**src/rtl/pu_accum_seq_if.sv**
```systemverilog
// Host-side channels of the accumulate sequencer: job descriptor, operand stream, result.
// The master drives jobs/operands and consumes results; the slave is the sequencer.
interface pu_accum_seq_if #(
  parameter int DATA_WIDTH = 32,
  parameter int ATTR_WIDTH = 4,
  parameter int MAX_TERMS  = 8,
  parameter int CNT_WIDTH  = 3
);
  logic                  job_valid;
  logic                  job_ready;
  logic [CNT_WIDTH-1:0]  job_terms;
  logic [MAX_TERMS-1:0]  job_neg_mask;

  logic                  opnd_valid;
  logic                  opnd_ready;
  logic [DATA_WIDTH-1:0] opnd_data;
  logic [ATTR_WIDTH-1:0] opnd_attr;

  logic                  res_valid;
  logic                  res_ready;
  logic [DATA_WIDTH-1:0] res_data;
  logic [ATTR_WIDTH-1:0] res_attr;

  modport master (
    output job_valid, job_terms, job_neg_mask,
    output opnd_valid, opnd_data, opnd_attr,
    output res_ready,
    input  job_ready, opnd_ready, res_valid, res_data, res_attr
  );

  modport slave (
    input  job_valid, job_terms, job_neg_mask,
    input  opnd_valid, opnd_data, opnd_attr,
    input  res_ready,
    output job_ready, opnd_ready, res_valid, res_data, res_attr
  );
endinterface

```
**src/rtl/pu_accum_seq.sv**
```systemverilog
// Job sequencer for one pu_accum: streams a job's operands into the PU as init/load
// commands, pulses output-enable, captures the sum and returns it on the result port.
module pu_accum_seq #(
  parameter int DATA_WIDTH = 32,
  parameter int ATTR_WIDTH = 4,
  parameter int MAX_TERMS  = 8,
  parameter int CNT_WIDTH  = 3
) (
  input  logic                  clk,
  input  logic                  rst,
  pu_accum_seq_if.slave         bus,
  output logic                  signal_init,
  output logic                  signal_load,
  output logic                  signal_neg,
  output logic                  signal_oe,
  output logic [DATA_WIDTH-1:0] acc_data_in,
  output logic [ATTR_WIDTH-1:0] acc_attr_in,
  input  logic [DATA_WIDTH-1:0] acc_data_out,
  input  logic [ATTR_WIDTH-1:0] acc_attr_out
);

  typedef enum logic [2:0] {
    S_IDLE,
    S_FIRST,
    S_ACC,
    S_OE,
    S_CAPT,
    S_RESULT
  } state_t;

  state_t                state_q, state_d;
  logic [CNT_WIDTH-1:0]  terms_q, terms_d;
  logic [MAX_TERMS-1:0]  mask_q,  mask_d;
  logic [CNT_WIDTH-1:0]  idx_q,   idx_d;
  logic [DATA_WIDTH-1:0] res_data_q,  res_data_d;
  logic [ATTR_WIDTH-1:0] res_attr_q,  res_attr_d;
  logic                  res_valid_q, res_valid_d;

  logic job_ready_c;
  logic opnd_ready_c;
  logic load_c;
  logic init_c;
  logic neg_c;
  logic oe_c;

  // NOTE: always_comb assigns every output a default before the case statement,
  // so no path leaves a signal unassigned and no latch is inferred.
  always_comb begin
    state_d      = state_q;
    terms_d      = terms_q;
    mask_d       = mask_q;
    idx_d        = idx_q;
    res_data_d   = res_data_q;
    res_attr_d   = res_attr_q;
    res_valid_d  = res_valid_q;
    job_ready_c  = 1'b0;
    opnd_ready_c = 1'b0;
    load_c       = 1'b0;
    init_c       = 1'b0;
    neg_c        = 1'b0;
    oe_c         = 1'b0;

    unique case (state_q)
      S_IDLE: begin
        job_ready_c = 1'b1;
        if (bus.job_valid) begin
          terms_d = bus.job_terms;
          mask_d  = bus.job_neg_mask;
          idx_d   = '0;
          state_d = S_FIRST;
        end
      end

      S_FIRST: begin
        opnd_ready_c = 1'b1;
        if (bus.opnd_valid) begin
          load_c = 1'b1;
          init_c = 1'b1;
          neg_c  = mask_q[0];
          if (terms_q == '0) begin
            state_d = S_OE;
          end else begin
            idx_d   = CNT_WIDTH'(1);
            state_d = S_ACC;
          end
        end
      end

      // A bubble (opnd_valid low) issues nothing and holds idx.
      S_ACC: begin
        opnd_ready_c = 1'b1;
        if (bus.opnd_valid) begin
          load_c = 1'b1;
          neg_c  = mask_q[idx_q];
          if (idx_q == terms_q) begin
            state_d = S_OE;
          end else begin
            idx_d = idx_q + 1'b1;
          end
        end
      end

      S_OE: begin
        oe_c    = 1'b1;
        state_d = S_CAPT;
      end

      // The PU presents its sum in the cycle after the output-enable pulse.
      S_CAPT: begin
        res_data_d  = acc_data_out;
        res_attr_d  = acc_attr_out;
        res_valid_d = 1'b1;
        state_d     = S_RESULT;
      end

      S_RESULT: begin
        if (res_valid_q && bus.res_ready) begin
          res_valid_d = 1'b0;
          state_d     = S_IDLE;
        end
      end

      default: begin
        state_d = S_IDLE;
      end
    endcase
  end

  // NOTE: sequential state uses non-blocking assignments only; every register,
  // including the result holding registers, is cleared by the asynchronous reset.
  always_ff @(posedge clk or negedge rst) begin
    if (!rst) begin
      state_q     <= S_IDLE;
      terms_q     <= '0;
      mask_q      <= '0;
      idx_q       <= '0;
      res_data_q  <= '0;
      res_attr_q  <= '0;
      res_valid_q <= 1'b0;
    end else begin
      state_q     <= state_d;
      terms_q     <= terms_d;
      mask_q      <= mask_d;
      idx_q       <= idx_d;
      res_data_q  <= res_data_d;
      res_attr_q  <= res_attr_d;
      res_valid_q <= res_valid_d;
    end
  end

  assign bus.job_ready  = job_ready_c;
  assign bus.opnd_ready = opnd_ready_c;
  assign bus.res_valid  = res_valid_q;
  assign bus.res_data   = res_data_q;
  assign bus.res_attr   = res_attr_q;

  assign signal_load = load_c;
  assign signal_init = init_c;
  assign signal_neg  = neg_c;
  assign signal_oe   = oe_c;

  assign acc_data_in = bus.opnd_data;
  assign acc_attr_in = bus.opnd_attr;

endmodule

```
**src/flat_wrapper.sv**
```systemverilog
// flat-port wrapper written by rule: the top's interface ports become plain ports
module pu_accum_seq_flat 
#(
  parameter int DATA_WIDTH = 32,
  parameter int ATTR_WIDTH = 4,
  parameter int MAX_TERMS  = 8,
  parameter int CNT_WIDTH  = 3
)
  (clk, rst, signal_init, signal_load, signal_neg, signal_oe, acc_data_in, acc_attr_in, acc_data_out, acc_attr_out, bus_job_valid, bus_job_terms, bus_job_neg_mask, bus_opnd_valid, bus_opnd_data, bus_opnd_attr, bus_res_ready, bus_job_ready, bus_opnd_ready, bus_res_valid, bus_res_data, bus_res_attr);
  pu_accum_seq_if #(.DATA_WIDTH(DATA_WIDTH), .ATTR_WIDTH(ATTR_WIDTH), .MAX_TERMS(MAX_TERMS), .CNT_WIDTH(CNT_WIDTH)) bus_i ();
  input  logic clk;
  input  logic rst;
  output logic signal_init;
  output logic signal_load;
  output logic signal_neg;
  output logic signal_oe;
  output logic [DATA_WIDTH-1:0] acc_data_in;
  output logic [ATTR_WIDTH-1:0] acc_attr_in;
  input  logic [DATA_WIDTH-1:0] acc_data_out;
  input  logic [ATTR_WIDTH-1:0] acc_attr_out;
  input wire logic [$bits(bus_i.job_valid)-1:0] bus_job_valid;
  input wire logic [$bits(bus_i.job_terms)-1:0] bus_job_terms;
  input wire logic [$bits(bus_i.job_neg_mask)-1:0] bus_job_neg_mask;
  input wire logic [$bits(bus_i.opnd_valid)-1:0] bus_opnd_valid;
  input wire logic [$bits(bus_i.opnd_data)-1:0] bus_opnd_data;
  input wire logic [$bits(bus_i.opnd_attr)-1:0] bus_opnd_attr;
  input wire logic [$bits(bus_i.res_ready)-1:0] bus_res_ready;
  output wire logic [$bits(bus_i.job_ready)-1:0] bus_job_ready;
  output wire logic [$bits(bus_i.opnd_ready)-1:0] bus_opnd_ready;
  output wire logic [$bits(bus_i.res_valid)-1:0] bus_res_valid;
  output wire logic [$bits(bus_i.res_data)-1:0] bus_res_data;
  output wire logic [$bits(bus_i.res_attr)-1:0] bus_res_attr;
  assign bus_i.job_valid = bus_job_valid;
  assign bus_i.job_terms = bus_job_terms;
  assign bus_i.job_neg_mask = bus_job_neg_mask;
  assign bus_i.opnd_valid = bus_opnd_valid;
  assign bus_i.opnd_data = bus_opnd_data;
  assign bus_i.opnd_attr = bus_opnd_attr;
  assign bus_i.res_ready = bus_res_ready;
  assign bus_job_ready = bus_i.job_ready;
  assign bus_opnd_ready = bus_i.opnd_ready;
  assign bus_res_valid = bus_i.res_valid;
  assign bus_res_data = bus_i.res_data;
  assign bus_res_attr = bus_i.res_attr;
  pu_accum_seq #(.DATA_WIDTH(DATA_WIDTH), .ATTR_WIDTH(ATTR_WIDTH), .MAX_TERMS(MAX_TERMS), .CNT_WIDTH(CNT_WIDTH)) u_core (.clk(clk), .rst(rst), .bus(bus_i), .signal_init(signal_init), .signal_load(signal_load), .signal_neg(signal_neg), .signal_oe(signal_oe), .acc_data_in(acc_data_in), .acc_attr_in(acc_attr_in), .acc_data_out(acc_data_out), .acc_attr_out(acc_attr_out));
endmodule
```
**config.mk**
```make
export PLATFORM = asap7
export DESIGN_NAME = pu_accum_seq_flat
export DESIGN_NICKNAME = d
export VERILOG_FILES = /design/src/rtl/pu_accum_seq_if.sv /design/src/rtl/pu_accum_seq.sv /design/src/flat_wrapper.sv
export SDC_FILE = /design/constraint.sdc
export NUM_CORES = 1
export LEC_CHECK = 0
export BUFFER_PORTS_ARGS = -buffer_cell BUFx3_ASAP7_75t_R
export CAP_MARGIN = 20
export CELL_PAD_IN_SITES_DETAIL_PLACEMENT = 0
export CELL_PAD_IN_SITES_GLOBAL_PLACEMENT = 1
export CORE_ASPECT_RATIO = 1.75
export CORE_MARGIN = 1.5
export CORE_UTILIZATION = 32
export CORNER = TC
export DETAILED_ROUTE_END_ITERATION = 6
export GPL_TIMING_DRIVEN = 1
export HOLD_SLACK_MARGIN = 15.0
export MAX_ROUTING_LAYER = M5
export PLACE_DENSITY_LB_ADDON = 0.12
export SYNTH_ARGS = -nofsm -noshare
export SYNTH_HDL_FRONTEND = slang
export SYNTH_SLANG_ARGS = --single-unit
```
**constraint.sdc**
```tcl
# times in ps, capacitances in fF
create_clock -name clk -period 220 [get_ports clk]
set_input_delay 22 -clock clk [delete_from_list [all_inputs] [get_ports clk]]
set_output_delay 22 -clock clk [all_outputs]
set_load 5 [all_outputs]
```
**asap7_excerpts/config.mk**
```make
# Excerpt of asap7/config.mk
# A value set with ?= is a default, which the design's own settings replace.
export DONT_USE_CELLS          = *x1p*_ASAP7* *xp*_ASAP7*
export DONT_USE_CELLS          += SDF* ICG*
export MIN_ROUTING_LAYER       ?= M2
export MIN_CLK_ROUTING_LAYER   ?= M4
export MAX_ROUTING_LAYER       ?= M7
```
**asap7_excerpts/tech.lef**
```lef
# Excerpt of asap7/lef/asap7_tech_1x_201209.lef
LAYER M1
  TYPE ROUTING ;
  DIRECTION VERTICAL ;
  PITCH 0.036 ;
  WIDTH 0.018 ;
END M1
LAYER M2
  TYPE ROUTING ;
  DIRECTION HORIZONTAL ;
  WIDTH 0.018 ;
  PITCH 0.045 0.036 ;
END M2
LAYER M3
  TYPE ROUTING ;
  DIRECTION VERTICAL ;
  PITCH 0.036 ;
  WIDTH 0.018 ;
END M3
LAYER M4
  TYPE ROUTING ;
  DIRECTION HORIZONTAL ;
  PITCH 0.048 ;
  WIDTH 0.024 ;
END M4
LAYER M5
  TYPE ROUTING ;
  DIRECTION VERTICAL ;
  PITCH 0.048 ;
  WIDTH 0.024 ;
END M5
LAYER M6
  TYPE ROUTING ;
  DIRECTION HORIZONTAL ;
  PITCH 0.064 ;
  WIDTH 0.032 ;
END M6
LAYER M7
  TYPE ROUTING ;
  DIRECTION VERTICAL ;
  PITCH 0.064 ;
  WIDTH 0.032 ;
  TYPE ROUTING ;
  DIRECTION VERTICAL ;
END M7
# Excerpt of asap7/lef/asap7sc7p5t_28_R_1x_220121a.lef
SITE asap7sc7p5t
  CLASS CORE ;
  SIZE 0.054 BY 0.270 ;
END asap7sc7p5t
```
**asap7_excerpts/setRC.tcl**
```tcl
# Excerpt of asap7/setRC.tcl
# Resistance in kohm and capacitance in fF, per um of wire. Final timing uses extracted values instead.
set_layer_rc -layer M2 -resistance 4.62311E-02 -capacitance 1.84542E-01
set_layer_rc -layer M3 -resistance 3.63251E-02 -capacitance 1.53955E-01
set_layer_rc -layer M4 -resistance 2.03083E-02 -capacitance 1.89434E-01
set_layer_rc -layer M5 -resistance 1.93005E-02 -capacitance 1.71593E-01
set_layer_rc -layer M6 -resistance 1.18619E-02 -capacitance 1.76146E-01
set_layer_rc -layer M7 -resistance 1.25311E-02 -capacitance 1.47030E-01
set_wire_rc -signal -resistance 3.23151E-02 -capacitance 1.73323E-01
set_wire_rc -clock -resistance 5.13971E-02 -capacitance 1.44549E-01
```
**asap7_excerpts/cells.lib**
```liberty
/* Parts of the Liberty data used for synthesis and timing (excerpt, values as in the source). It
   holds, for a selection of cell families, the type with the most total area after synthesis (run
   1). It also covers part of the worst setup path after layout (run 1). Delay tables are given for
   some arcs of that path. Further tables are examples, with their first few index points only. All
   files have the units and conditions of the first. Everything else is left out. */
/* asap7/lib/NLDM/asap7sc7p5t_AO_RVT_TT_nldm_211120.lib.gz */
library (asap7sc7p5t_AO_RVT_TT_nldm_211120) {
  delay_model : table_lookup;
  capacitive_load_unit (1,ff);
  leakage_power_unit : "1pW";
  time_unit : "1ps";
  voltage_unit : "1V";
  input_threshold_pct_fall : 50;
  input_threshold_pct_rise : 50;
  nom_temperature : 25;
  nom_voltage : 0.7;
  output_threshold_pct_fall : 50;
  output_threshold_pct_rise : 50;
  slew_lower_threshold_pct_fall : 10;
  slew_lower_threshold_pct_rise : 10;
  slew_upper_threshold_pct_fall : 90;
  slew_upper_threshold_pct_rise : 90;
  operating_conditions (PVT_0P7V_25C) {
    process : 1;
    temperature : 25;
    voltage : 0.7;
  }
  cell (AO21x1_ASAP7_75t_R) {
    area : 0.08748;
    leakage_power () {
      value : 121.333;
    }
    pin (Y) {
      direction : output;
      function : "(A1 * A2) + (B)";
    }
    pin (A1) {
      direction : input;
      capacitance : 0.556025;
    }
    pin (A2) {
      direction : input;
      capacitance : 0.57002;
    }
    pin (B) {
      direction : input;
      capacitance : 0.570737;
    }
  }
}
/* asap7/lib/NLDM/asap7sc7p5t_INVBUF_RVT_TT_nldm_220122.lib.gz */
library (asap7sc7p5t_INVBUF_RVT_TT_nldm_211120) {
  lu_table_template (delay_template_7x7_x1) {
    variable_1 : input_net_transition;
    variable_2 : total_output_net_capacitance;
  }
  cell (BUFx2_ASAP7_75t_R) {
    area : 0.0729;
    leakage_power () {
      value : 136.426;
    }
    pin (Y) {
      direction : output;
      function : "A";
    }
    pin (A) {
      direction : input;
      capacitance : 0.534279;
    }
  }
  cell (BUFx6f_ASAP7_75t_R) {
    area : 0.1458;
    pin (Y) {
      direction : output;
      function : "A";
      timing () {
        related_pin : "A";
        timing_sense : positive_unate;
        timing_type : combinational;
        cell_fall (delay_template_7x7_x1) {
          index_1 ("5, 10, 20, 40, 80, 160, 320");
          index_2 ("2.88, 5.76, 11.52, 23.04, 46.08, 92.16, 184.32");
          values ( \
            "15.8558, 18.1043, 21.8641, 28.5753, 41.4033, 66.7055, 117.228", \
            "17.6858, 19.9362, 23.7036, 30.4251, 43.2495, 68.5685, 119.083", \
            "21.2604, 23.4789, 27.2467, 33.9522, 46.7578, 72.028, 122.543", \
            "27.2737, 29.6023, 33.501, 40.2615, 53.0502, 78.4474, 128.971", \
            "35.5785, 38.1133, 42.1747, 49.1103, 61.9839, 87.2891, 137.748", \
            "46.8189, 49.6562, 54.0969, 61.3466, 74.2953, 99.6163, 150.213", \
            "62.2754, 65.5446, 70.569, 78.3292, 91.6669, 116.761, 167" \
          );
        }
      }
    }
    pin (A) {
      direction : input;
      capacitance : 1.20287;
    }
  }
}
/* asap7/lib/NLDM/asap7sc7p5t_SEQ_RVT_TT_nldm_220123.lib */
library (asap7sc7p5t_SEQ_RVT_TT_nldm_220123) {
  power_lut_template (passive_power_template_7x1) {
    variable_1 : input_transition_time;
  }
  cell (DFFASRHQNx1_ASAP7_75t_R) {
    area : 0.37908;
    leakage_power () {
      value : 288.555;
    }
    pin (QN) {
      direction : output;
      function : "IQN";
    }
    pin (CLK) {
      direction : input;
      capacitance : 0.462899;
      internal_power () {
        when : "(!D * !RESETN * !SETN * !QN)";
        rise_power (passive_power_template_7x1) {
          index_1 ("5, 10, 20");
          values ( \
            "0.267014, 0.264108, 0.259228" \
          );
        }
      }
    }
    pin (D) {
      direction : input;
      capacitance : 0.561679;
    }
    pin (RESETN) {
      direction : input;
      capacitance : 0.73979;
    }
    pin (SETN) {
      direction : input;
      capacitance : 1.07945;
    }
    ff (IQN,IQNN) {
      clear : "!SETN";
      clocked_on : "CLK";
      next_state : "!D";
      preset : "!RESETN";
    }
  }
}
/* asap7/lib/NLDM/asap7sc7p5t_SIMPLE_RVT_TT_nldm_211120.lib.gz */
library (asap7sc7p5t_SIMPLE_RVT_TT_nldm_211120) {
  lu_table_template (delay_template_7x7_x1) {
    variable_1 : input_net_transition;
    variable_2 : total_output_net_capacitance;
  }
  cell (NAND2x1_ASAP7_75t_R) {
    area : 0.08748;
    pin (Y) {
      direction : output;
      function : "(!A) + (!B)";
      timing () {
        related_pin : "B";
        timing_sense : negative_unate;
        timing_type : combinational;
        cell_fall (delay_template_7x7_x1) {
          index_1 ("5, 10, 20, 40, 80, 160, 320");
          index_2 ("0.72, 1.44, 2.88, 5.76, 11.52, 23.04, 46.08");
          values ( \
            "6.5223, 8.65977, 12.8212, 21.0656, 37.5115, 70.413, 136.198", \
            "8.14373, 10.2745, 14.4145, 22.6994, 39.1016, 72.107, 137.834", \
            "10.2158, 13.1088, 17.7457, 25.9856, 42.3784, 75.3163, 141.036", \
            "12.9037, 16.8992, 23.1671, 32.7547, 49.335, 82.1571, 147.899", \
            "15.9811, 21.3879, 30.0204, 43.0511, 62.8081, 95.4389, 161.352", \
            "19.2702, 26.6206, 38.4652, 56.308, 82.4591, 122.475, 188.335", \
            "21.6028, 31.7518, 47.6553, 72.2157, 108.6, 161.703, 241.635" \
          );
        }
      }
    }
    pin (A) {
      direction : input;
      capacitance : 0.990183;
    }
    pin (B) {
      direction : input;
      capacitance : 0.990331;
    }
  }
  cell (NOR2x1_ASAP7_75t_R) {
    area : 0.08748;
    leakage_power () {
      value : 82.0628;
    }
    pin (Y) {
      direction : output;
      function : "(!A * !B)";
    }
    pin (A) {
      direction : input;
      capacitance : 1.00136;
    }
    pin (B) {
      direction : input;
      capacitance : 1.01718;
    }
  }
}
```
* Word-level counts from Yosys, hierarchy flattened
Cells that the tools add are included.
** Operators by class
- $add $sub $neg :: 1
- Multipliers :: 0
- Div/mod/pow operators :: 0
- Order comparisons :: 1
- Eq/ne operators :: 13
- Shifts and indexed selects :: 0
- Muxes and demuxes :: 26
- Bitwise logic cells :: 0
- Reduce and logical (&&, ||, !) cells :: 10
** Operators by type and width (count)
- 3-bit two-way mux :: 10
- 3-bit case mux with 6 select lines :: 1
- 1-bit two-way mux :: 11
- 2-bit inequality test (second input constant) :: 5
- 3-bit case mux with 3 select lines :: 1
- 3-bit by 2-bit == test with 1-bit output (second input constant) :: 2
- 3-bit == test (second input constant) :: 2
- 3-bit logical NOT :: 2
- 6-bit AND reduction :: 1
- 5-bit AND reduction :: 1
- 3-bit by 4-bit < comparator with 1-bit output (second input constant) :: 1
- 2-bit by 1-bit inequality test with 1-bit output (second input constant) :: 2
- 1-bit case mux with 2 select lines :: 2
- 2-bit AND reduction :: 2
- 3-bit by 1-bit adder with 3-bit output (second input constant) :: 1
- 1-bit binary-select mux with 3-bit select :: 1
- 3-bit by 1-bit == test with 1-bit output (second input constant) :: 1
- 3-bit == test :: 1
- 3-bit nonzero test :: 1
- 2-bit nonzero test :: 1
- 2-bit OR reduction :: 1
- 1-bit logical AND :: 1
** Storage, ports and cells
- Flip-flop bits (word level) :: 54
- Bits in latches :: 0
- Memory bits (writable) :: 0
- Memory bits (read-only) :: 0
- Bits of input ports :: 88
- Output and inout bits :: 79
- Word-level logic and storage cells :: 58
- Memories :: 0

* Depth between registers and ports, before layout
Gate-level depths: netlist (run 1).
- Depth after elaboration :: 4
- Mapped depth :: 7
- Mapped depth without buffers :: 5

* Worst setup path after synthesis (run 1)
OpenSTA, ideal clock, no wires.
- Path kind :: register -> register
- Start point :: register u_core.idx_q[0]
- End point :: register u_core.idx_q[0]
- Library setup time :: 18.8 ps
- Arrival time :: 222.3 ps
- Required time :: 201.2 ps
- Setup slack :: -21.1 ps
- Cell stages (with the launch flop) :: 6
- Buffers on the path :: 0
- Period minus slack after synthesis :: 241.1 ps
- Cell sequence :: DFFASRHQNx1 -> XOR2x1 -> OA211x2 -> OA21x2 -> AND5x1 -> AO21x2
** On the way
- Word-level cells in the longest chain between the ends :: 4
- Elaborated cells between the ends (all ways) :: 7
- Those cells by class :: add/sub: 1; eq/ne: 2; mux: 3; reduce/logical: 1
** Ends and longest elaborated chain
- start: declaration :: line pu_accum_seq.sv:34 : logic [CNT_WIDTH-1:0] idx_q, idx_d;
- start signal: assignment :: line pu_accum_seq.sv:144 : idx_q <= idx_d;
- 3-bit by 1-bit adder with 3-bit output :: line pu_accum_seq.sv:98 : idx_d = idx_q + 1'b1;
- 3-bit two-way mux :: line pu_accum_seq.sv:95 : if (idx_q == terms_q) begin
- 3-bit two-way mux :: line pu_accum_seq.sv:92 : if (bus.opnd_valid) begin
- 3-bit case mux with 3 select lines :: line pu_accum_seq.sv:63 : unique case (state_q)
Several ways; a longest one is shown, not always the timed one. The select of a mux whose other input is x is not followed.
A chain may end at the register's enable or synchronous reset.

* Worst setup path after layout (run 1)
- Start point :: register u_core.idx_q[1]
- End point :: output port signal_neg
** On the way
- Word-level cells in the longest chain between the ends :: 4
** Ends and longest elaborated chain
- 1-bit binary-select mux with 3-bit select :: line pu_accum_seq.sv:94 : neg_c = mask_q[idx_q];
- 1-bit two-way mux (not written as such) :: line pu_accum_seq.sv:94
- 1-bit two-way mux :: line pu_accum_seq.sv:92
- 1-bit case mux with 2 select lines :: line pu_accum_seq.sv:63
- end: declaration :: line flat_wrapper.sv:15 : output logic signal_neg;
Every way passes these cells. The select of a mux whose other input is x is not followed.

* The excerpt's cells in the synthesized netlist (run 1)
** Cells by type
- DFFASRHQNx1 :: count 54, area of all instances 20.470 um^2
- AO21x1 :: count 55, area of all instances 4.811 um^2
- NOR2x1 :: count 48, area of all instances 4.199 um^2
- BUFx2 :: count 40, area of all instances 2.916 um^2
- BUFx6f :: count 7, area of all instances 1.021 um^2
- NAND2x1 :: count 8, area of all instances 0.700 um^2
- other types (24) :: count 98, area of all instances 7.596 um^2
- total :: count 310, area of all instances 41.713 um^2

* Cell delays on the worst setup path of the routed design (run 1)
Loads are pin plus wire capacitance. Wire resistance can move a delay away from a plain table lookup.
** Start of the path
- Path kind :: register -> output
- Launch clock arrival :: 58.8 ps
** Arc by arc
- DFFASRHQNx1 :: pins CLK->QN, edge in and out rise->rise, input wire delay 0.0 ps, input slew 30.4 ps, fanout 1, output load 1.22 fF, cell delay 62.8 ps, arrival at the output 121.6 ps
- BUFx6f :: pins A->Y, edge in and out rise->rise, input wire delay 0.0 ps, input slew 23.8 ps, fanout 9, output load 7.51 fF, cell delay 23.6 ps, arrival at the output 145.3 ps
- NAND2x1 :: pins B->Y, edge in and out rise->fall, input wire delay 1.8 ps, input slew 17.4 ps, fanout 1, output load 0.55 fF, cell delay 9.0 ps, arrival at the output 156.1 ps
- OA211x2 :: pins C->Y, edge in and out fall->fall, input wire delay 0.0 ps, input slew 9.7 ps, fanout 1, output load 0.66 fF, cell delay 36.3 ps, arrival at the output 192.5 ps
- OR3x1 :: pins B->Y, edge in and out fall->fall, input wire delay 0.1 ps, input slew 12.7 ps, fanout 1, output load 0.70 fF, cell delay 29.1 ps, arrival at the output 221.6 ps
- AND3x1 :: pins B->Y, edge in and out fall->fall, input wire delay 0.1 ps, input slew 11.6 ps, fanout 1, output load 0.87 fF, cell delay 17.4 ps, arrival at the output 239.1 ps
- OA21x2 :: pins A2->Y, edge in and out fall->fall, input wire delay 0.1 ps, input slew 9.5 ps, fanout 1, output load 1.38 fF, cell delay 24.8 ps, arrival at the output 264.0 ps
- BUFx6f :: pins A->Y, edge in and out fall->fall, input wire delay 0.1 ps, input slew 11.0 ps, fanout 1, output load 5.28 fF, cell delay 19.6 ps, arrival at the output 283.7 ps
** End of the path
- Arrival time :: 284.5 ps
- Required time :: 198.0 ps
- Setup slack :: -86.5 ps

==> results of run 1 <==
[critical path: cells and delay by family (launching register included)]
family	cells	cell delay, ps
compound gates	2	61
buf+inv	2	43
flops	1	63
simple gates	3	56
[placed cells by master (no fill, tap or decap), types with 2 or more instances in the layout]
cell type	instances
BUFx3	119
AO21x1	55
BUFx2	147
BUFx4f	2
AND3x1	5
TIEHIx1	54
AND2x6	2
AND5x1	2
OA211x2	5
BUFx12f	13
OR3x1	5
INVx3	3
NOR2x1	22
AND3x4	2
AND4x2	2
OA21x2	4
BUFx4	5
DFFASRHQNx1	54
NAND2x1	8
AND2x4	6
XOR2x1	3
INVx1	48
BUFx6f	17
AO22x2	2
NOR2x2	26
[power groups by stage]
| stage | Clock (W) | Combinational (W) | Sequential [W] |
|---|---|---|---|
| finish | 0.000165 | 0.00140 | 0.000577 |
| detailed placement | 0 | 0.00106 | 0.000571 |
| CTS | 0.000173 | 0.00121 | 0.000560 |
| global route | 0.000178 | 0.00146 | 0.000586 |
| global placement | 0 | 0.00106 | 0.000570 |
| floorplan | 0 | 0.000781 | 0.000570 |
[worst max-delay path by stage]
stage	start	to	slack (ps)	depth (start not counted)
floorplan	u_core.idx_q[0]	u_core.idx_q[2]	-17	5
global placement	u_core.idx_q[0]	signal_neg	-25	6
detailed placement	u_core.idx_q[0]	signal_neg	-26	6
CTS	u_core.idx_q[1]	signal_neg	-88	7
global route	u_core.idx_q[1]	signal_neg	-97	7
finish	u_core.idx_q[1]	signal_neg	-86	7
[flip-flops by register name (all words and copies together) (netlist names)]
| register | count |
|---|---|
| u_core.bus.res_attr | 4 |
| u_core.terms_q | 3 |
| u_core.bus.res_data | 32 |
| u_core.idx_q | 3 |
| u_core.state_q | 3 |
| u_core.bus.res_valid | 1 |
| u_core.mask_q | 8 |
[cell usage after synthesis, types with 3 or more instances]
cell type | instances | area [µm²]
AND2x2 | 6 | 0.5249
AND3x1 | 6 | 0.5249
AO21x1 | 55 | 4.811
BUFx2 | 40 | 2.916
BUFx6f | 7 | 1.021
DFFASRHQNx1 | 54 | 20.47
INVx1 | 49 | 2.143
NAND2x1 | 8 | 0.6998
NOR2x1 | 48 | 4.199
OA211x2 | 5 | 0.5832
OA21x2 | 4 | 0.4082
OR3x1 | 5 | 0.4374
XOR2x1 | 3 | 0.5249
[cell type report]
class | instances | area (µm²)
Fill cell | 677 | 54.05
Timing Repair Buffer | 298 | 27.25
Sequential cell | 54 | 20.47
Multi-Input combinational cell | 157 | 17.01
Tap cell | 110 | 3.208
Tie cell | 54 | 2.362
Inverter | 50 | 2.245
Clock buffer | 6 | 0.7144
Clock inverter | 2 | 0.1895
[stage by stage]
stage          hold slack, ps  total power [W]  instances  area [µm²]  setup WS, ps
2_1_floorplan          0.8373         0.001351        363       44.24        -16.91
3_3_place_gp            44.12         0.001628        545       54.02        -24.56
3_5_place_dp            44.12         0.001631        545       54.02        -25.89
4_1_cts                 6.736         0.001944        679       65.80        -88.32
5_1_grt                 20.56         0.002221        731       73.45        -97.06
6_report                21.61         0.002146        731       73.45        -86.46
[layer usage]
metal,vias to the layer above,GRT usage [%]
M1,1491,-
M2,1916,11.19
M3,170,14.16
M4,119,2.219
M5,0,2.197
M6,0,-
M7,-,-
[kinds of logic after synthesis]
kind of cell,after synthesis,synth area share (%)
DFF,54,49.07
buffers and inverters,100,15.52
and+or+nand+nor,82,18.21
AOI/OAI and AO/OA,69,15.45
other,1,0.1049
xor gates and xnor gates,4,1.643
[repair_timing]
item,in CTS,in global routing
setup buffers,7,16
cloned,5,7
endpoints found under the setup margin,57,58
pin swaps,4,26
gates resized for setup,32,62
hold endpoints to repair,104,33
hold buffers,114,33
==> results.toml, run 1 <==
[status]
run_status = "finished with violations"
failed_checks = "setup timing"

[timing]
period_minus_slack_ps = 306.5
grt_setup_unrepaired = "yes"
fmaxAchievable_mhz = 3263
final_critical_path_setup_slack_ps = -86.46
timing_max_transition_violations_final = 0
hold_viol_final = 0
max_slew_margin_pct = 23.98
worst_slew_pin_slew_ps = 243.3
timing.final.crit_share_pct = 139.3
final.setup.tns_ps = -2312
fin_worst_skew_ps = 5.379
setup_violations = 58

[global_route]
grt_start_max_net_pins = 55
grt_util_all_layers_pct = 8.040
first_pass_grt_wire_length_um = 1676
global_route.overflow_total = 0
first_global_vias = 3432

[floorplanning]
start_util_pct = 32.72
chipHeight_um = 18.10
die_area_um2 = 210.5
fp.coreArea_um2 = 127.5
die_w_um = 11.63
top_level_ports = 167
floorplan.rows = 55

[finish]
fin_nets = 708
syn_to_layout_area_delta_pct = 76.09
utilization_pct = 57.61
antennaDiodeCount = 0
layout-drive-gt1-share_pct = 58.29

[critical_path]
critical_path.startpoint_type = "flop"
worst-endpoint-arrival_ps = 284
cp_cell_sequence = "BUFx6f > NAND2x1 > OA211x2 > OR3x1 > AND3x1 > OA21x2 > BUFx6f"
worst_path_most_repeated_cell = "BUFx6f"
cp-end-kind = "output port"
reg2reg_depth = 8
reg2reg_to = "u_core.mask_q[1]"
worstPathRequired_ps = 198
timing.critical_path.slowest_cell_delay_ps = 63
critical_path_class = "reg2out"
crit_path_max_fanout = 9
reg2reg_start = "u_core.state_q[0]"
worst_path_max_delay_cell = "DFFASRHQNx1"
worst-r2r-setup-slack_ps = -48

[pwr]
leakage_power_total_nw = 63.05
power-per-cell-area_mw_per_mm2 = 29210
power_frac_seq_pct = 26.9
power.clock.fraction_pct = 7.7
swShare_pct = 39.61
power.internal_w = 0.001296
switchingPower_w = 0.0008499
power_frac_comb_pct = 65.4
vdd_drop_max_v = 0.008270

[routing]
highest_layer = "M5"
wirelength_m2_um = 381
routed_wl_um = 1155
drt_first_iter_violations = 96
detail_route.first_pass.iterations = 4
post_drt_via_cell_ratio = 5.056
drcViolationCount = 0
route.detailed.wl_per_inst_um = 1.580
final_antenna_net_count = 0
detailroute.via_count = 3696
detailroute.wirelength.m3_um = 634
wl_m4_um = 82

[worst_hold_path]
worst_hold_startpoint = "bus_job_valid"
worstHoldPathCells = 4
holdCritPathClass = "in2reg"
hold_path_end = "u_core.terms_q[1]"

[clocking]
ctsRootBufferMaster = "BUFx4"
clkSinkCount = 54
tritoncts_buffer_count = 5
clk_pin_slew_worst_paths_ps = 33
htree_levels = 2
clock_latency_ps = 61
cts-root-to-sink-buffers = 2
cts_tree = "done"

[synth]
syn_area_um2 = 41.71
ys.warnings.count = 1
synth-seq-area-share_pct = 49.07
async_flop_share_pct = 100.0
syn_area_per_cell_um2 = 0.1346
synth_flop_cell = "DFFASRHQNx1"
synth-seq-cells = 54
synthCells = 310
post_synth_num_cell_types = 30

[placement]
buffer_ports.inserted = 94
dp_hpwl_um = 709.8
place_congestion = 0.5421

[flow_run]
drv.max_cap_violation_count = 0
Power figures use the tool's default switching activity.
==> run 2: changes to the inputs <==
- PLACE_DENSITY: default -> 0.87
- PLACE_DENSITY_LB_ADDON: 0.12 -> default
- SETUP_SLACK_MARGIN: default -> 30.0
==> results.toml, run 2 (synthesized netlist as in run 1, its figures left out) <==
[timing]
final.setup.tns_ps = -2876
fmaxAchievable_mhz = 3200
max_slew_margin_pct = 25.53
fin_worst_skew_ps = 4.355
timing_max_transition_violations_final = 0
grt_setup_unrepaired = "yes"
period_minus_slack_ps = 312.5
timing.final.crit_share_pct = 142.1
final_critical_path_setup_slack_ps = -92.55
worst_slew_pin_slew_ps = 238.3
final.hold.worst_slack_ps = 21.66
setup_violations = 58
hold_viol_final = 0

[floorplanning]
start_util_pct = 32.72
die_w_um = 11.63
floorplan.rows = 55
fp.coreArea_um2 = 127.5
top_level_ports = 167
die_area_um2 = 210.5
chipHeight_um = 18.10

[pwr]
vdd_drop_max_v = 0.006365
leakage_power_total_nw = 68.03
power-per-cell-area_mw_per_mm2 = 30230

[finish]
mostFrequentLayoutCells = "158 x BUFx3, 148 x BUFx2, 55 x AO21x1, 54 x DFFASRHQNx1, 54 x TIEHIx1"
final_area_um2 = 78.34
fillerInstances = 522
layout.cells.non_filler = 775
utilization_pct = 61.44
final-seq-area_um2 = 20.47
fin_nets = 753
syn_to_layout_area_delta_pct = 87.80
layout-drive-gt1-share_pct = 64.36
antennaDiodeCount = 0
mostFrequentLayoutCell = "BUFx3"
flip_flop_count_of_the_largest_register_all_copies_and_words_added = 32
multi_input_gate_area_in_the_final_layout_um2 = 18.71

[clocking]
clkSinkCount = 54
ctsRootBufferMaster = "BUFx4"
clock_latency_ps = 59
cts-root-to-sink-buffers = 2
clk_pin_slew_worst_paths_ps = 30
tritoncts_buffer_count = 5
htree_levels = 2
cts_tree = "done"

[worst_hold_path]
holdCritPathClass = "in2reg"
hold_path_end = "u_core.state_q[1]"
worstHoldPathCells = 4
worst_hold_startpoint = "bus_opnd_valid"

[routing]
detailroute.via_count = 4048
detail_route.first_pass.iterations = 3
routed_wl_um = 1288
final_antenna_net_count = 0
detailroute.wirelength.m3_um = 720
drcViolationCount = 0
post_drt_via_cell_ratio = 5.223
route.detailed.wl_per_inst_um = 1.662
wl_m4_um = 107
drt_first_iter_violations = 67
wirelength_m2_um = 404

[critical_path]
worst-endpoint-arrival_ps = 291
reg2reg_start = "u_core.state_q[1]"
reg2reg_to = "u_core.idx_q[0]"
reg2reg_depth = 9
critical_path_class = "reg2out"
critical_path.startpoint_type = "flop"
worstPathRequired_ps = 198
cp-end-kind = "output port"
crit_path_max_fanout = 5
worst-r2r-setup-slack_ps = -60
source_of_the_critical_timing_path = "u_core.idx_q[1]"

[global_route]
first_pass_grt_wire_length_um = 1923
first_global_vias = 3974
global_route.overflow_total = 0
grt_util_all_layers_pct = 9.211
grt_start_max_net_pins = 55

[status]
run_status = "finished with violations"
failed_checks = "setup timing"

[placement]
dp_cells = 550
dp_hpwl_um = 735
dpl-instance-area_um2 = 57.50
place_congestion = 0.5547
buffer_ports.inserted = 94

[flow_run]
drv.max_cap_violation_count = 0
## run 2: stage by stage
| stage | worst slack [ps] | total power, W |
|---|---|---|
| 2_1_floorplan | -16.91 | 0.001504 |
| 3_3_place_gp | -22.84 | 0.001758 |
| 3_5_place_dp | -27.11 | 0.001772 |
| 4_1_cts | -91.48 | 0.002249 |
| 5_1_grt | -102.7 | 0.002445 |
| 6_report | -92.55 | 0.002368 |
## run 2: layer usage
metal	GRT usage, %	vias to the layer above	part of all wire (%)
M1	-	1583	-
M2	12.55	2105	31
M3	16.92	247	56
M4	2.067	113	8.3
M5	2.370	0	4.3
M6	-	0	0
M7	-	-	0
## run 2: cell type report
type	instances	share of cell area (%)
inverter	50	2.885
tap	110	4.095
clock buffer	6	0.8747
tie	54	3.015
timing repair buffer	341	39.03
clock inverter	1	0.09306
sequential	54	26.13
multi-input combinational	159	23.88
## run 2: worst max path at each step
stage / slack, ps / end / depth (start not counted)
floorplan: -17 / u_core.idx_q[2] / 5
global placement: -23 / signal_neg / 7
detailed placement: -27 / signal_neg / 7
CTS: -91 / signal_neg / 7
global route: -103 / signal_neg / 7
finish: -93 / signal_neg / 7
## run 2: report_power, final
part	internal, W	switching (W)
Combinational	0.000922	0.000752
Sequential	0.000463	0.0000832
Clock	0.0000588	0.0000896
Total	0.00144	0.000925
## run 2: what timing repair did
action | in CTS | in global routing
setup buffers | 47 | 16
endpoints found under the setup margin | 94 | 95
hold buffers | 123 | 23
gates cloned | 8 | 1
hold endpoints to repair | 104 | 23
pin swaps | 15 | 7
resized for setup | 42 | 14
## run 2: worst max-delay path: stages, from the launching register on
cell and delay, ps:
DFFASRHQNx1 68, BUFx6f 25, NAND2x1 9, OA211x2 36, OR3x1 30, AND3x1 19
OA21x2 25, BUFx6f 20
==> run 3: changes to the inputs <==
- CORE_MARGIN: 1.5 -> 1
==> results.toml, run 3 (synthesized netlist as in run 1, its figures left out) <==
[floorplanning]
fp.coreArea_um2 = 127.5
chipHeight_um = 17.10
die_area_um2 = 181.8
start_util_pct = 32.72
floorplan.rows = 55
top_level_ports = 167
die_w_um = 10.63

[timing]
worst_slew_pin_slew_ps = 236.3
timing_max_transition_violations_final = 0
hold_viol_final = 0
fmaxAchievable_mhz = 3221
grt_setup_unrepaired = "yes"
final_critical_path_setup_slack_ps = -90.45
period_minus_slack_ps = 310.4
final.hold.worst_slack_ps = 21.71
setup_violations = 59
max_slew_margin_pct = 26.14
timing.final.crit_share_pct = 141.1
fin_worst_skew_ps = 4.174

[clocking]
clkSinkCount = 54
clock_latency_ps = 59
htree_levels = 2
clk_pin_slew_worst_paths_ps = 30
cts_tree = "done"
cts-root-to-sink-buffers = 2
ctsRootBufferMaster = "BUFx4"
tritoncts_buffer_count = 5

[placement]
place_congestion = 0.5671
dp_hpwl_um = 680.1
dp_cells = 551
buffer_ports.inserted = 94

[finish]
antennaDiodeCount = 0
fin_nets = 755
flip_flop_count_of_the_largest_register_all_copies_and_words_added = 32
mostFrequentLayoutCell = "BUFx3"
syn_to_layout_area_delta_pct = 89.52
mostFrequentLayoutCells = "159 x BUFx3, 148 x BUFx2, 55 x AO21x1, 54 x DFFASRHQNx1, 54 x TIEHIx1"
layout.cells.non_filler = 777
layout-drive-gt1-share_pct = 64.62
fillerInstances = 497

[critical_path]
timing.critical_path.slowest_cell_delay_ps = 68
worst_path_most_repeated_cell = "BUFx6f"
worstPathRequired_ps = 198
cp_cell_sequence = "BUFx6f > NAND2x1 > OA211x2 > OR3x1 > AND3x1 > OA21x2 > BUFx6f"
crit_path_max_fanout = 5
critical_path_class = "reg2out"
crit_buf_inv = 2
cp-end-kind = "output port"
critical_path.startpoint_type = "flop"
worst-endpoint-arrival_ps = 288
worst_path_max_delay_cell = "DFFASRHQNx1"
critical-path-top-delay-family = "flip-flops"

[pwr]
vdd_drop_max_v = 0.006970
power.clock.fraction_pct = 5.8
power_frac_comb_pct = 71.4
power_frac_seq_pct = 22.8
power.internal_w = 0.001456
switchingPower_w = 0.0009293
power_w = 0.002385
leakage_power_total_nw = 69.80
swShare_pct = 38.96
power-per-cell-area_mw_per_mm2 = 30180

[status]
failed_checks = "setup timing"
run_status = "finished with violations"

[worst_hold_path]
holdCritPathClass = "in2reg"

[global_route]
grt_util_all_layers_pct = 10.03
global_route.overflow_total = 0
first_pass_grt_wire_length_um = 1810
grt_start_max_net_pins = 55
first_global_vias = 3989

[routing]
routed_wl_um = 1232
wirelength_m2_um = 372
drt_first_iter_violations = 69
route.detailed.wl_per_inst_um = 1.586
detailroute.wirelength.m3_um = 697
final_antenna_net_count = 0
drcViolationCount = 0
wl_m4_um = 111
detail_route.first_pass.iterations = 2
post_drt_via_cell_ratio = 5.268
detailroute.via_count = 4093

[flow_run]
drv.max_cap_violation_count = 0
## run 3: cell count changes in the layout (fill, tap and decap cells not counted), sizes merged
| cell | change |
|---|---|
| BUF | +2 |
## run 3: worst paths after layout
check	from	end	slack, ps	cells past startpoint
worst max-delay path	u_core.idx_q[1]	signal_neg	-90	7
worst max register to register	u_core.idx_q[1]	u_core.idx_q[0]	-57	7
min in group asynchronous	rst	u_core.terms_q[0]	36	3
worst min register to register	u_core.idx_q[2]	u_core.idx_q[2]	84	2
worst min-delay path	bus_opnd_valid	u_core.state_q[1]	22	4
max in group asynchronous	rst	u_core.bus.res_data[22]	137	3
## run 3: metal layers
layer / share of wire, % / vias to the layer above / global-route usage [%]
M1: - / 1588 / -
M2: 30 / 2145 / 13.02
M3: 57 / 244 / 19.02
M4: 9.0 / 116 / 2.187
M5: 4.1 / 0 / 2.412
M6: 0 / 0 / -
M7: 0 / - / -
## run 3: stage by stage
step | utilization, % | setup TNS, ps | instance area, µm² | setup WS, ps
after global routing | 62.00 | -2741 | 79.05 | -97.83
after floorplan | - | -123.7 | 48.00 | -16.91
final | 62.00 | -2506 | 79.05 | -90.45
after detailed placement | 45.40 | -276.0 | 57.88 | -22.71
after global placement | 45.40 | -194.0 | 57.88 | -21.48
after CTS | 58.90 | -1518 | 75.10 | -89.42
## run 3: layout make-up
type                    count  area, µm²  share of cell area [%]
multi-input cells         159      18.71                   23.66
tie cells                  54      2.362                   2.988
well taps                 110      3.208                   4.058
inverters                  50      2.260                   2.859
clock buffers               6     0.5832                  0.7377
flip-flops and latches     54      20.47                   25.89
repair buffers            343      31.38                   39.69
clock inverters             1    0.08748                  0.1107
## run 3: what timing repair did
action / 4_1_cts / 5_1_grt
hold buffers: 123 / 23
pin swaps: 15 / 6
hold endpoints to repair: 104 / 23
gates resized for setup: 48 / 11
gates cloned: 10 / 1
setup buffers: 43 / 19
endpoints found under the setup margin: 95 / 94
## run 3: worst reg2reg max path: stages (launching register included)
cell and delay [ps]:
DFFASRHQNx1 70, BUFx2 33, BUFx3 24, XOR2x2 34, AO21x1 18, OA21x2 29
AND5x1 39, AO21x2 18
## run 3: power by group through the flow
stage / registers [W] / logic (W) / clock network (W)
after floorplan: 0.000609 / 0.000895 / 0
after global placement: 0.000596 / 0.00118 / 0
after detailed placement: 0.000600 / 0.00119 / 0
after CTS: 0.000543 / 0.00157 / 0.000144
after global routing: 0.000552 / 0.00175 / 0.000150
final: 0.000545 / 0.00170 / 0.000139
